### src/rtl/executor_pkg.sv
// Shared widths, action-layout constants and bus types for the flow-action executor.
package executor_pkg;

    localparam int unsigned BYTE_BUS     = 8;
    localparam int unsigned DATA_BUS     = 8;
    localparam int unsigned HDR_MAX_LEN  = 32;
    localparam int unsigned MAX_VAL_LEN  = 16;
    localparam int unsigned NUM_HEADERS  = 16;

    localparam int unsigned MAX_DATA_LEN = MAX_VAL_LEN - 4;
    localparam int unsigned LEN_W        = $clog2(MAX_VAL_LEN);
    localparam int unsigned HDR_IDX_W    = $clog2(HDR_MAX_LEN);
    localparam int unsigned ID_W         = $clog2(NUM_HEADERS);
    // Two extra bits so header start + field offset + byte count never wraps.
    localparam int unsigned ADDR_W       = DATA_BUS + 2;

    // Action byte indices.
    localparam int unsigned IDX_OPCODE   = 0;
    localparam int unsigned IDX_ID       = 1;
    localparam int unsigned IDX_OFFSET   = 2;
    localparam int unsigned IDX_LEN      = 3;
    localparam int unsigned IDX_DATA     = 4;

    typedef logic [BYTE_BUS-1:0]                   byte_t;
    typedef byte_t [MAX_VAL_LEN-1:0]               flow_val_t;
    typedef byte_t [HDR_MAX_LEN-1:0]               hdr_t;
    typedef logic [NUM_HEADERS-1:0][DATA_BUS-1:0]  parsed_t;

    localparam byte_t OP_FORWARD   = 8'd0;
    localparam byte_t OP_SET_FIELD = 8'd1;
    localparam byte_t OP_DROP      = 8'd2;
    localparam byte_t OP_SET_PORT  = 8'd3;

    typedef enum logic [1:0] {
        S_IDLE   = 2'd0,
        S_DECODE = 2'd1,
        S_WRITE  = 2'd2,
        S_DONE   = 2'd3
    } state_e;

    function automatic logic [LEN_W-1:0] clamp_len(input byte_t len);
        if (len > BYTE_BUS'(MAX_DATA_LEN)) return LEN_W'(MAX_DATA_LEN);
        return LEN_W'(len);
    endfunction

endpackage

### src/rtl/executor.sv
// Flow-action executor: applies a matcher's action (forward/drop/set port/rewrite bytes) to a header.
// Optional EXECUTOR_STATS_EN adds wrapping hit/miss/drop counters.
module executor
    import executor_pkg::*;
(
    input  logic        clk,
    input  logic        rst,
    input  logic        start_i,
    input  logic        is_match_i,
    input  flow_val_t   flow_val_i,
    input  hdr_t        pkt_hdr_i,
    input  parsed_t     parsed_hdrs_i,
    input  logic        mod_start_i,
    input  logic [7:0]  mod_default_port_i,
    input  logic        mod_miss_drop_i,
    output logic        ready_o,
    output hdr_t        pkt_hdr_o,
    output logic        drop_o,
    output logic [7:0]  egress_port_o,
    output logic        error_o,
`ifdef EXECUTOR_STATS_EN
    output logic [31:0] hit_cnt_o,
    output logic [31:0] miss_cnt_o,
    output logic [31:0] drop_cnt_o,
`endif
    output logic        busy_o
);

    state_e            state;
    flow_val_t         flow_val_q;
    parsed_t           parsed_q;
    logic              is_match_q;
    logic [7:0]        default_port_q;
    logic              miss_drop_q;
    logic [ADDR_W-1:0] base_q;
    logic [LEN_W-1:0]  cnt_q;
    logic [LEN_W-1:0]  len_q;

    byte_t             opcode_c;
    logic [ID_W-1:0]   hdr_id_c;
    logic [ADDR_W-1:0] base_c;
    logic [ADDR_W-1:0] addr_c;
    logic              in_range_c;
    logic [LEN_W-1:0]  data_idx_c;
    logic [LEN_W-1:0]  len_c;

    // Action decode and write-address generation from the latched lookup result.
    always_comb begin
        opcode_c   = flow_val_q[IDX_OPCODE];
        hdr_id_c   = flow_val_q[IDX_ID][ID_W-1:0];
        len_c      = clamp_len(flow_val_q[IDX_LEN]);
        base_c     = ADDR_W'(parsed_q[hdr_id_c]) + ADDR_W'(flow_val_q[IDX_OFFSET]);
        addr_c     = base_q + ADDR_W'(cnt_q);
        in_range_c = addr_c < ADDR_W'(HDR_MAX_LEN);
        data_idx_c = LEN_W'(IDX_DATA) + cnt_q;
    end

    always_ff @(posedge clk or posedge rst) begin
        if (rst) begin
            state          <= S_IDLE;
            flow_val_q     <= '0;
            parsed_q       <= '0;
            is_match_q     <= 1'b0;
            default_port_q <= '0;
            miss_drop_q    <= 1'b0;
            base_q         <= '0;
            cnt_q          <= '0;
            len_q          <= '0;
            ready_o        <= 1'b0;
            pkt_hdr_o      <= '0;
            drop_o         <= 1'b0;
            egress_port_o  <= '0;
            error_o        <= 1'b0;
            busy_o         <= 1'b0;
`ifdef EXECUTOR_STATS_EN
            hit_cnt_o      <= '0;
            miss_cnt_o     <= '0;
            drop_cnt_o     <= '0;
`endif
        end else begin
            ready_o <= 1'b0;
            case (state)
                S_IDLE: begin
                    if (mod_start_i) begin
                        default_port_q <= mod_default_port_i;
                        miss_drop_q    <= mod_miss_drop_i;
                    end else if (start_i) begin
                        flow_val_q    <= flow_val_i;
                        parsed_q      <= parsed_hdrs_i;
                        is_match_q    <= is_match_i;
                        pkt_hdr_o     <= pkt_hdr_i;
                        drop_o        <= 1'b0;
                        egress_port_o <= '0;
                        error_o       <= 1'b0;
                        busy_o        <= 1'b1;
                        state         <= S_DECODE;
                    end
                end
                S_DECODE: begin
                    state <= S_DONE;
                    if (!is_match_q) begin
                        drop_o        <= miss_drop_q;
                        egress_port_o <= default_port_q;
                    end else begin
                        case (opcode_c)
                            OP_FORWARD:  egress_port_o <= default_port_q;
                            OP_DROP:     drop_o        <= 1'b1;
                            OP_SET_PORT: egress_port_o <= flow_val_q[IDX_ID];
                            OP_SET_FIELD: begin
                                egress_port_o <= default_port_q;
                                base_q        <= base_c;
                                cnt_q         <= '0;
                                len_q         <= len_c;
                                if (len_c != '0) state <= S_WRITE;
                            end
                            default: begin
                                egress_port_o <= default_port_q;
                                error_o       <= 1'b1;
                            end
                        endcase
                    end
                end
                S_WRITE: begin
                    // Bytes past the end of the header are dropped and flagged.
                    if (in_range_c) pkt_hdr_o[addr_c[HDR_IDX_W-1:0]] <= flow_val_q[data_idx_c];
                    else            error_o <= 1'b1;
                    cnt_q <= cnt_q + LEN_W'(1);
                    if (cnt_q + LEN_W'(1) == len_q) state <= S_DONE;
                end
                S_DONE: begin
                    ready_o <= 1'b1;
                    busy_o  <= 1'b0;
                    state   <= S_IDLE;
`ifdef EXECUTOR_STATS_EN
                    if (is_match_q) hit_cnt_o  <= hit_cnt_o + 32'd1;
                    else            miss_cnt_o <= miss_cnt_o + 32'd1;
                    if (drop_o)     drop_cnt_o <= drop_cnt_o + 32'd1;
`endif
                end
                default: state <= S_IDLE;
            endcase
        end
    end

endmodule

### config.mk
export PLATFORM = ihp-sg13g2
export DESIGN_NAME = executor
export DESIGN_NICKNAME = d
export VERILOG_FILES = /design/src/rtl/executor_pkg.sv /design/src/rtl/executor.sv
export SDC_FILE = /design/constraint.sdc
export NUM_CORES = 1
export LEC_CHECK = 0
export BUFFER_PORTS_ARGS = -buffer_cell sg13g2_buf_2
export CORE_ASPECT_RATIO = 0.5
export CORE_MARGIN = 20
export CORE_UTILIZATION = 50
export DETAILED_ROUTE_END_ITERATION = 12
export GPL_TIMING_DRIVEN = 1
export HOLD_SLACK_MARGIN = 0.03
export PLACE_DENSITY = 0.78
export SKIP_CTS_REPAIR_TIMING = 1
export SYNTH_ARGS = -nofsm -noshare
export SYNTH_HDL_FRONTEND = slang
export SYNTH_SLANG_ARGS = --single-unit
export TNS_END_PERCENT = 10
### constraint.sdc
create_clock -name clk -period 16.3 [get_ports clk]
set_input_delay 1.63 -clock clk [delete_from_list [all_inputs] [get_ports clk]]
set_output_delay 1.63 -clock clk [all_outputs]
set_load 0.03 [all_outputs]
# --- After elaboration in Yosys (flattened, before gate mapping) ---
# Index checks and enable logic that the tools add are counted.
totals:
  regBits: 554
  input_bits: 526
  output_inout_bits: 268
  word_cells: 166
classes:
  add_sub_neg: 4
  magnitude_cmp: 6
  n_eq_ne: 17
  mux: 42
  bitwise: 1
  n_reduce_logical: 20
ops:
  columns: ["cell", "n"]
  rows:
  - ["$mux 256", 3]
  - ["$pmux 256 s2", 1]
  - ["$bwmux 256", 1]
  - ["$bmux 8 s4", 2]
  - ["$mux 8", 6]
  - ["$demux 8 s5", 1]
  - ["$pmux 8 s2", 2]
  - ["$eq 8x2->1 const B", 2]
  - ["$mux 4", 4]
  - ["$ne 2x2->1 const B", 8]
  - ["$reduce_and 3->1", 5]
  - ["$mux 1", 14]
  - ["$reduce_and 4->1", 3]
  - ["$add 10x4->10", 1]
  - ["$lt 10x6->1 const B", 1]
  - ["$lt 4x5->1 const B", 2]
  - ["$add 8x8->9", 1]
  - ["$eq 8x1->1 const B", 1]
  - ["$gt 8x4->1 const B", 1]
  - ["$logic_not 8->1", 1]
  - ["$pmux 2 s4", 1]
  - ["$pmux 4 s2", 1]
  - ["$reduce_bool 2->1", 4]
  - ["$lt 5x6->1 const B", 1]
  - ["other kinds (19)", 23]

# --- Logic depth before layout (Yosys ltp) ---
# Gate-level depths: netlist of run 1.
depth:
  ltp_word: 8
  depth_mapped: 16
  ltp_nobuf: 10

# --- Worst setup path after synthesis of run 1 ---
# OpenSTA, ideal clock, no wires.
synth_path:
  path_type: "input -> register"
  from: "in start_i"
  to: "reg parsed_q[40] (netlist bit)"
  setup_ns: 0.122
  arrival_time_ns: 2.598
  required_ns: 16.178
  path_slack_ns: 13.581
  path_stages: 7
  path_buffers: 4
  path_cell_list: "nor2b_1 > nand2_1 > buf_1 > buf_1 > buf_1 > buf_1 > mux2_1"
synth_between:
  elab_chain_cells: 1
synth_rtl:
  columns: ["element", "line_no", "text"]
  rows:
  - ["from (decl)", "executor.sv:8", "input logic start_i,"]
  - ["$reduce_and 3->1 (no source line)", null, null]
  - ["to (signal assigned)", "executor.sv:89", "parsed_q <= parsed_hdrs_i;"]
  - ["to (decl)", "executor.sv:31", "parsed_t parsed_q;"]
# No other way between the ends.
# A chain may end at the register's enable or synchronous reset.

# --- Worst setup path after layout of run 1 ---
layout_path:
  from: "in start_i"
  to: "reg parsed_q[48] (netlist bit)"
# The elaborated chain is that of the path after synthesis.

==> impl_results.md, run 1 <==
* Avg Cell Area, Syn at 24.6 um2
* Die extent in x at 477 um
* FMAX at 279 MHz
* Clock latency on the worst-skew pair at 0.33 ns
* Leak Pwr at 2.68 uW
* Taps Inserted at 0
* Req. time, crit path at 16.50 ns
* Final layout net count at 3394
* Minimum clock period at 3.59 ns
* WP data arrival at 3.79 ns
* RSZ-0062 raised after global routing: false
* Startpoint types: input port
* Top area cells in the synthesized netlist: dfrbpq_1, mux2_1, a21o_1
* DIE HEIGHT at 258 um
* YS warnings at 1
* Vias in the first global route at 20200
* Post-route cell area at 0.0594 mm2
* Routed WL at 128000 um
* Final hold vios at 0
* Worst VDD drop at 2030 uV
* DRT iter0 DRCs at 1039
* Clk slew on worst S/H paths at 0.02 ns
* Top Ports at 794
* Largest net degree at the start of global routing at 17
* Slew margin rel. at 0.691
* Area leader, netlist: dfrbpq_1
* Routed wl Metal3 at 49500 um
* Fin crit share at 0.220
* Failing checks: max-fanout violations
* CTS Buf Count at 87
* Wl on Metal2 at 73500 um
* Max-fanout violation count at 1
* H-Tree Depth at 4
* Tightest Pin Transition at 0.774 ns
* Layout Skew at 0.0107 ns
* Slew Limit Fails at 0
* Area of the die at 0.123 mm2
* Maximum buffer depth of the clock tree at 3
* Syn nets at 2466
* Non-Filler Instances at 2878
* HP Class: flop to flop
* CTS tree: built
* Synthesis-stage register bit count at 553
* Max Cap Violations at 0
* First-pass GRT wire length at 177000 um
* Status: finished, violations left
* Layout area overhead at 24.6%
* Post-Route Utilization at 0.631
* PortBufs at 793
* Clock Sinks at 553
* Synth unique cells at 29
* Antenna viol nets, final at 0
* Most common cell in the netlist: dfrbpq_1
* DRC Markers at 0
* Yosys top cell area share at 0.568
* Wire per inst at 44.4 um
* Setup violators final at 0
* Row cnt at 57
* Top cells by count, synth: dfrbpq_1, mux2_1, a21o_1
* RePlAce Congestion at 0.594
* Setup tns final at 0 ns
* Core Area at 0.0940 mm2
* Crit. End Element: flop
* Ys flop type: dfrbpq_1
* Starting Density at 0.507
* Synth Cell Area at 0.0477 mm2
* Clk root buf: buf_16
* Routed length on Metal4 at 4680 um
* Post-Synthesis Cells at 1940
* Pwr dens at 117 mW/mm2
* HPWL Detailed at 104000 um
* Crit Path Max Fanout at 8
* Tot GR Track Use at 0.128
* Placed insts at 2779
* Total grt overflow at 0
* Initial antenna violation count at 0
* Share of layout cells above drive strength 1 at 0.310
* DP Area at 0.0549 mm2
* Sequential fraction of the synthesis area at 0.568
* Worst Path Class, Setup: input port to flop
* First-pass iteration count of the detailed router at 4
* Via count at 19500
* WHS at 0.281 ns
* N_diodes at 0
* Routed vias/inst at 6.79
==> state kept, by name, summed over array words and instances (netlist names) <==
signal,flops
base_q,9
busy_o,1
cnt_q,4
default_port_q,8
drop_o,1
egress_port_o,8
error_o,1
flow_val_q,120
is_match_q,1
len_q,4
miss_drop_q,1
opcode_c,8
parsed_q,128
pkt_hdr_o,256
ready_o,1
state,2
==> layout make-up <==
type	count	area, um2
fill	4317	34600
sequential	553	27100
multi-input combinational	1154	18700
timing repair buffer	1043	9010
clock buffer	98	4450
inverter	29	158
clock inverter	1	5.44
==> logic make-up after synthesis <==
logic type / after synthesis / synth area share
flip-flops: 553 / 0.568
buffers and inverters: 233 / 0.0401
AND/OR/NAND/NOR: 149 / 0.0260
AO/OA/AOI/OAI: 361 / 0.0895
XOR/XNOR: 24 / 0.00731
multiplexers: 620 / 0.269
==> power by group <==
part	switching [uW]	total [uW]	internal (uW)
Combinational	1310	2580	1260
Clock	424	1300	872
Sequential	278	3070	2790
Total	2010	6940	4920
==> layer usage <==
metal   GRT usage  share of wire
Metal2      0.347           0.58
Metal3      0.181           0.39
Metal4    0.00374          0.037
Metal5          0              0
==> layout by cell type, fill, tap and decap left out <==
cell	n
a21o_1	261
a21oi_1	21
a221oi_1	2
a22oi_1	18
and2_1	15
and3_1	3
buf_1	250
buf_16	98
buf_2	793
dfrbpq_1	553
inv_1	30
mux2_1	542
mux4_1	78
nand2_1	55
nand2b_1	8
nand3_1	19
nand3b_1	2
nand4_1	2
nor2_1	26
nor2b_1	3
nor3_1	9
nor4_1	3
o21ai_1	59
or2_1	3
or4_1	1
xnor2_1	16
xor2_1	8
==> worst max-delay path: stages <==
cell and delay [ns]:
buf_2 0.05, nor2b_1 0.11, nand2_1 0.09, buf_1 0.20
buf_1 0.27, buf_1 0.21, buf_1 0.18, buf_1 0.20
buf_1 0.19, buf_1 0.20, buf_1 0.23, mux2_1 0.20
==> path summary, 6_finish.rpt <==
path / startpoint / depth (start not counted) / slack (ns) / endpoint
setup / recovery: start_i / 12 / 12.71 / parsed_q[48]
hold / removal: base_q[5] / 2 / 0.28 / base_q[5]
setup reg to reg: cnt_q[0] / 12 / 12.92 / pkt_hdr_o[158]
hold reg to reg: base_q[5] / 2 / 0.28 / base_q[5]
max in group asynchronous: rst / 8 / 13.07 / pkt_hdr_o[199]
min in group asynchronous: rst / 2 / 1.64 / base_q[4]
==> metrics by stage <==
stage,setup slack (ns),power [uW]
floorplan,5.18,4910
global placement,12.44,5570
detailed placement,12.39,5630
CTS,12.76,6940
global route,12.60,7200
finish,12.71,6940
Power figures use the tool's default switching activity.
==> inputs of run 2 (changes only) <==
Settings changed: ABC_AREA set to 1, CORE_UTILIZATION 50 to 49, PLACE_DENSITY 0.78 to 0.79.
Clock period 16.3 ns to 3.2 ns, I/O delays scaled along.
==> run 2 against run 1 <==
Die area is 4.2% higher; the run still ends with max-fanout violations unresolved; via count is 23% higher; register-to-register slack worse by 12 ns; critical endpoint is now pkt_hdr_o[135]; non-clock buffer count is 69 higher.
==> impl_results.md, run 2 <==
* Pwr dens at 557 mW/mm2
* Final hold vios at 0
* Compound-Gate Fraction of Synth Area at 0.118
* HPWL Detailed at 118000 um
* Clock Sinks at 553
* Worst R2R Setup Slack at 0.68 ns
* Synth Cell Area at 0.0490 mm2
* Reg2reg end: pkt_hdr_o[135]
* Synthesis-stage register bit count at 553
* DRT iter0 DRCs at 1696
* Slew Limit Fails at 0
* Clock latency on the worst-skew pair at 0.33 ns
* Routed vias/inst at 6.52
* CTS tree: built
* Largest net degree at the start of global routing at 17
* Status: finished, violations left
* Hold Path Cell Cnt at 3
* WP data arrival at 2.73 ns
* YS warnings at 1
* WHS Endpoint: parsed_q[28]
* Maximum buffer depth of the clock tree at 3
* Avg Cell Area, Syn at 18.2 um2
* Layout area overhead at 23.9%
* Ys flop type: dfrbpq_1
* Synth unique cells at 32
* Vias in the first global route at 23600
* Clk root buf: buf_16
* Slew margin rel. at 0.665
* Tot GR Track Use at 0.139
* Top area cells in the synthesized netlist: dfrbpq_1, mux2_1, o21ai_1
* Largest register FFs at 256
* Largest Register: pkt_hdr_o
* N_diodes at 0
* Max-fanout violation count at 1
* Starting Density at 0.500
* Antenna viol nets, final at 0
* RSZ-0062 raised after global routing: false
* PortBufs at 793
* Top Ports at 794
* Setup violators final at 0
* Share of layout cells above drive strength 1 at 0.253
* Layout Skew at 0.0103 ns
* Wire per inst at 38.9 um
* DIE HEIGHT at 264 um
* FMAX at 396 MHz
* Area of the die at 0.128 mm2
* H-Tree Depth at 4
* Routed WL at 144000 um
* Clk slew on worst S/H paths at 0.02 ns
* Most common cell in the netlist: dfrbpq_1
* Core Area at 0.0979 mm2
* Area leader, netlist: dfrbpq_1
* Sequential fraction of the synthesis area at 0.553
* Max Cap Violations at 0
* Post-synthesis xor/xnor area fraction at 0.00593
* Minimum clock period at 2.52 ns
* Setup tns final at 0 ns
* Fin crit share at 0.789
* Worst Path Class, Setup: flop to flop
* Failing checks: max-fanout violations
* Initial antenna violation count at 0
* Final layout net count at 4205
* Worst VDD drop at 10600 uV
* Top cells by count, synth: dfrbpq_1, mux2_1, o21ai_1
* Via count at 24000
* Taps Inserted at 0
* Crit Path Max Fanout at 8
* Req. time, crit path at 3.41 ns
* Syn nets at 3218
* Most common cell after layout, fill and taps aside: buf_2
* Critical R2R Launch: cnt_q[0]
* Post-synthesis mux area share at 0.156
* Main combinational cell family by area after synthesis: multiplexers
* Largest regs: pkt_hdr_o: 256 flops, parsed_q: 128 flops, flow_val_q: 120 flops
* Total grt overflow at 0
* Hold wc startpoint: parsed_hdrs_i[28]
* Most frequent cells in the layout: buf_2, dfrbpq_1, mux2_1, o21ai_1, inv_1
* Leak Pwr at 2.83 uW
* Row cnt at 58
* Yosys top cell area share at 0.553
* First-pass iteration count of the detailed router at 5
* DRC Markers at 0
* DP Area at 0.0562 mm2
* Tightest Pin Transition at 0.841 ns
* Startpoint types: flop
* Post-route cell area at 0.0607 mm2
* Simple-gate share of the synthesized area at 0.0746
* HP Class: input port to flop
* CTS Buf Count at 87
* Post-Synthesis Cells at 2692
* Die extent in x at 487 um
* Crit. End Element: flop
* First-pass GRT wire length at 201000 um
* RePlAce Congestion at 0.580
* R2R cell count at 12
==> run 2: cell types whose count changed in the layout (fill, tap and decap cells not counted), sizes merged, moves of 8 or more <==
cell    before   now
a21oi       21   194
nand3       19    96
a221oi       2    10
o21ai       59   400
mux4        78     0
nor2        26   148
a21o       261     2
mux2       542   420
nand2b       8    17
buf       1141  1210
inv         30   398
and2        15     4
nand2       55   185
==> run 2: layout make-up <==
| class | count | area [um2] |
|---|---|---|
| clock buffer | 98 | 4450 |
| multi-input combinational | 1528 | 17300 |
| inverter | 397 | 2210 |
| sequential | 553 | 27100 |
| fill | 4682 | 37200 |
| timing repair buffer | 1112 | 9570 |
| clock inverter | 1 | 5.44 |
==> run 2: worst max-delay path, cell delays in order (launching register included) <==
cell	delay [ns]
dfrbpq_1	0.25
buf_1	0.16
buf_1	0.19
buf_1	0.20
o21ai_1	0.11
a221oi_1	0.15
nand3b_1	0.11
o21ai_1	0.06
o21ai_1	0.53
buf_4	0.30
buf_2	0.13
o21ai_1	0.08
mux2_1	0.13
==> run 2: worst max-delay path by stage <==
| stage | end | slack [ns] | startpoint | cells past startpoint |
|---|---|---|---|---|
| final | pkt_hdr_o[135] | 0.68 | cnt_q[0] | 12 |
| after global placement | pkt_hdr_o[196] | 0.84 | cnt_q[1] | 12 |
| after floorplan | base_q[0] | 0.30 | rst | 1 |
| after global routing | base_q[7] | 0.43 | flow_val_q[10] | 19 |
| after CTS | pkt_hdr_o[204] | 0.72 | cnt_q[1] | 12 |
| after detailed placement | pkt_hdr_o[148] | 0.69 | cnt_q[1] | 12 |
==> run 2: metal layers <==
metal | track usage | routed length [um] | share of wire
Metal2 | 0.370 | 77800 | 0.54
Metal3 | 0.195 | 55500 | 0.39
Metal4 | 0.00984 | 10400 | 0.072
Metal5 | 0 | 39 | 0.00027
==> run 2: cells by family after synthesis <==
logic type,count (synthesis)
and+or+nand+nor,463
DFF,553
buffers and inverters,611
AOI/OAI and AO/OA,625
xor gates and xnor gates,20
muxes,420
==> run 2: through the flow <==
stage          total power [uW]  hold slack [ns]  utilization  std cells  setup WS (ns)
2_1_floorplan             23200            0.269            -       2692          0.304
3_3_place_gp              26600            0.280        0.574       3590          0.843
3_5_place_dp              27000            0.285        0.574       3590          0.688
4_1_cts                   33700           0.0957        0.620       3689          0.717
5_1_grt                   35000            0.110        0.620       3689          0.433
6_report                  33800            0.173        0.620       3689          0.676
==> run 2: power by group <==
part           total [uW]  internal (uW)  switching [uW]
clock                6670           4440            2220
combinational       11700           4800            6920
sequential          15400          14000            1370
total               33800          23300           10500
==> inputs of run 3 (changes only) <==
Settings changed: ABC_AREA 1 to 0, CORE_UTILIZATION 49 to 50, PLACE_DENSITY 0.79 to 0.78.
Clock period 3.2 ns to 2.5 ns, I/O delays scaled along.
==> run 3 against run 2 <==
Fmax grew 12%; sequential power grew 31%; setup slack lost 0.42 ns; the run still ends with max-fanout violations unresolved; utilization grew 1.6 points; clock skew grew 0.0011 ns; register-to-register slack lost 0.42 ns; cell count shrank 21%; clock-buffer cell count is the same; critical path type unchanged; routed wire length shrank 8.9%; critical path depth shrank 3; highest routed layer is now Metal4; largest cell class unchanged.
==> impl_results.md, run 3 (synthesis results as in run 1) <==
* Share of layout cells above drive strength 1 at 0.312
* Wire per inst at 44.9 um
* Power, Total at 45300 uW
* Sw Pwr at 13100 uW
* Taps Inserted at 0
* Area of the multi-input gates at 0.0187 mm2
* Critical R2R Launch: cnt_q[0]
* Status: finished, violations left
* R2R cell count at 9
* Slew margin rel. at 0.714
* Sw frac at 0.288
* Req. time, crit path at 2.71 ns
* N_diodes at 0
* RePlAce Congestion at 0.591
* Internal cell power at 32200 uW
* Max Cap Violations at 0
* Final layout net count at 3431
* CTS Buf Count at 87
* Most common cell after layout, fill and taps aside: buf_2
* Setup tns final at 0 ns
* Worst VDD drop at 7930 uV
* HPWL Detailed at 106000 um
* Core Area at 0.0940 mm2
* Largest regs: pkt_hdr_o: 256 flops, parsed_q: 128 flops, flow_val_q: 120 flops
* Layout area overhead at 25.3%
* Largest register FFs at 256
* Fin crit share at 0.899
* Final hold vios at 0
* Routed WL at 131000 um
* Crit path to: pkt_hdr_o[130]
* CTS tree: built
* Worst R2R Setup Slack at 0.25 ns
* Largest net degree at the start of global routing at 17
* Clock latency on the worst-skew pair at 0.33 ns
* Row cnt at 57
* WP data arrival at 2.45 ns
* Area of the die at 0.123 mm2
* First-pass GRT wire length at 181000 um
* Max-fanout violation count at 1
* Leak Pwr at 2.67 uW
* Crit. End Element: flop
* Crit Path Max Fanout at 8
* Clock Power Share at 0.187
* Worst Path Class, Setup: flop to flop
* RSZ-0062 raised after global routing: false
* FMAX at 445 MHz
* Slew Limit Fails at 0
* H-Tree Depth at 4
* Die extent in x at 477 um
* Setup violators final at 0
* DRC Markers at 0
* DIE HEIGHT at 258 um
* Minimum clock period at 2.25 ns
* Critical path origin: cnt_q[0]
* DRT iter0 DRCs at 1251
* Comb power frac at 0.369
* Clk slew on worst S/H paths at 0.03 ns
* Fill cell count at 4272
* Via count at 19800
* Failing checks: max-fanout violations
* Sequential cell area at 0.0271 mm2
* First-pass iteration count of the detailed router at 5
* Starting Density at 0.507
* Part of the power in registers at 0.443
* Most frequent cells in the layout: buf_2, dfrbpq_1, mux2_1, buf_1, a21o_1
* Maximum buffer depth of the clock tree at 3
* Pwr dens at 758 mW/mm2
* Routed vias/inst at 6.81
* HP Class: input port to flop
* Layout Skew at 0.0114 ns
* Reg2reg end: pkt_hdr_o[130]
* Startpoint types: flop
* Vias in the first global route at 20300
* PortBufs at 793
* Tot GR Track Use at 0.131
* Clock Sinks at 553
* Antenna viol nets, final at 0
* Tightest Pin Transition at 0.717 ns
* Total grt overflow at 0
* Initial antenna violation count at 0
* Top Ports at 794
* Clk root buf: buf_16
* Largest Register: pkt_hdr_o
run 3: changes by cell type in the layout (fill, tap and decap cells not counted), moves of 9 or more:
| cell | delta |
|---|---|
| mux4_1 | +78 |
| a21oi_1 | -171 |
| nor2_1 | -120 |
| nand2_2 | -10 |
| nand2b_1 | -9 |
| buf_1 | -33 |
| a21o_1 | +259 |
| inv_1 | -356 |
| and2_1 | +11 |
| mux2_1 | +122 |
| nand2_1 | -120 |
| nand3_1 | -77 |
| o21ai_1 | -341 |
run 3: critical path: stages, from the launching register on:
cell and delay (ns):
dfrbpq_1 0.27, buf_1 0.28, buf_1 0.25, mux4_1 0.31
mux4_1 0.21, and2_1 0.24, buf_4 0.17, buf_2 0.15
a21o_1 0.13, mux2_1 0.11
run 3: through the flow:
stage	worst slack, ns	cells	hold slack (ns)	util	area, um2
4_1_cts	0.250	2915	0.0404	0.635	59700
3_5_place_dp	0.269	2816	0.277	0.588	55300
2_1_floorplan	0.735	1940	0.262	-	47700
3_3_place_gp	0.282	2816	0.272	0.588	55300
6_report	0.254	2915	0.112	0.635	59700
5_1_grt	0.0557	2915	0.0445	0.635	59700
run 3: layout make-up:
class | count | area share
clock buffer | 98 | 0.0744
clock inverter | 1 | 0.0000911
inverter | 29 | 0.00286
multi-input combinational | 1154 | 0.312
sequential | 553 | 0.454
timing repair buffer | 1080 | 0.157
run 3: worst min-delay path by stage:
stage                       from            to  slack [ns]  cells past startpoint
2_1_floorplan          base_q[7]     base_q[7]        0.26                      2
3_3_place_gp           base_q[7]     base_q[7]        0.27                      2
3_5_place_dp           base_q[5]     base_q[5]        0.28                      2
4_1_cts        parsed_hdrs_i[96]  parsed_q[96]        0.04                      2
5_1_grt        parsed_hdrs_i[96]  parsed_q[96]        0.04                      2
6_report       parsed_hdrs_i[64]  parsed_q[64]        0.11                      2
run 3: per-layer routing:
layer,routed length [um],vias up,global-route usage,part of all wire
Metal1,-,9461,-,-
Metal2,74200,9788,0.354,0.57
Metal3,50700,593,0.186,0.39
Metal4,5910,0,0.00481,0.045
Metal5,0,-,0,0
run 3: power groups by stage:
stage / Combinational [uW] / Clock, uW / Sequential, uW
finish: 16700 / 8490 / 20100
floorplan: 10300 / 0 / 21200
CTS: 16800 / 8490 / 20100
global route: 17800 / 8800 / 20400
global placement: 16400 / 0 / 20000
detailed placement: 16700 / 0 / 20100
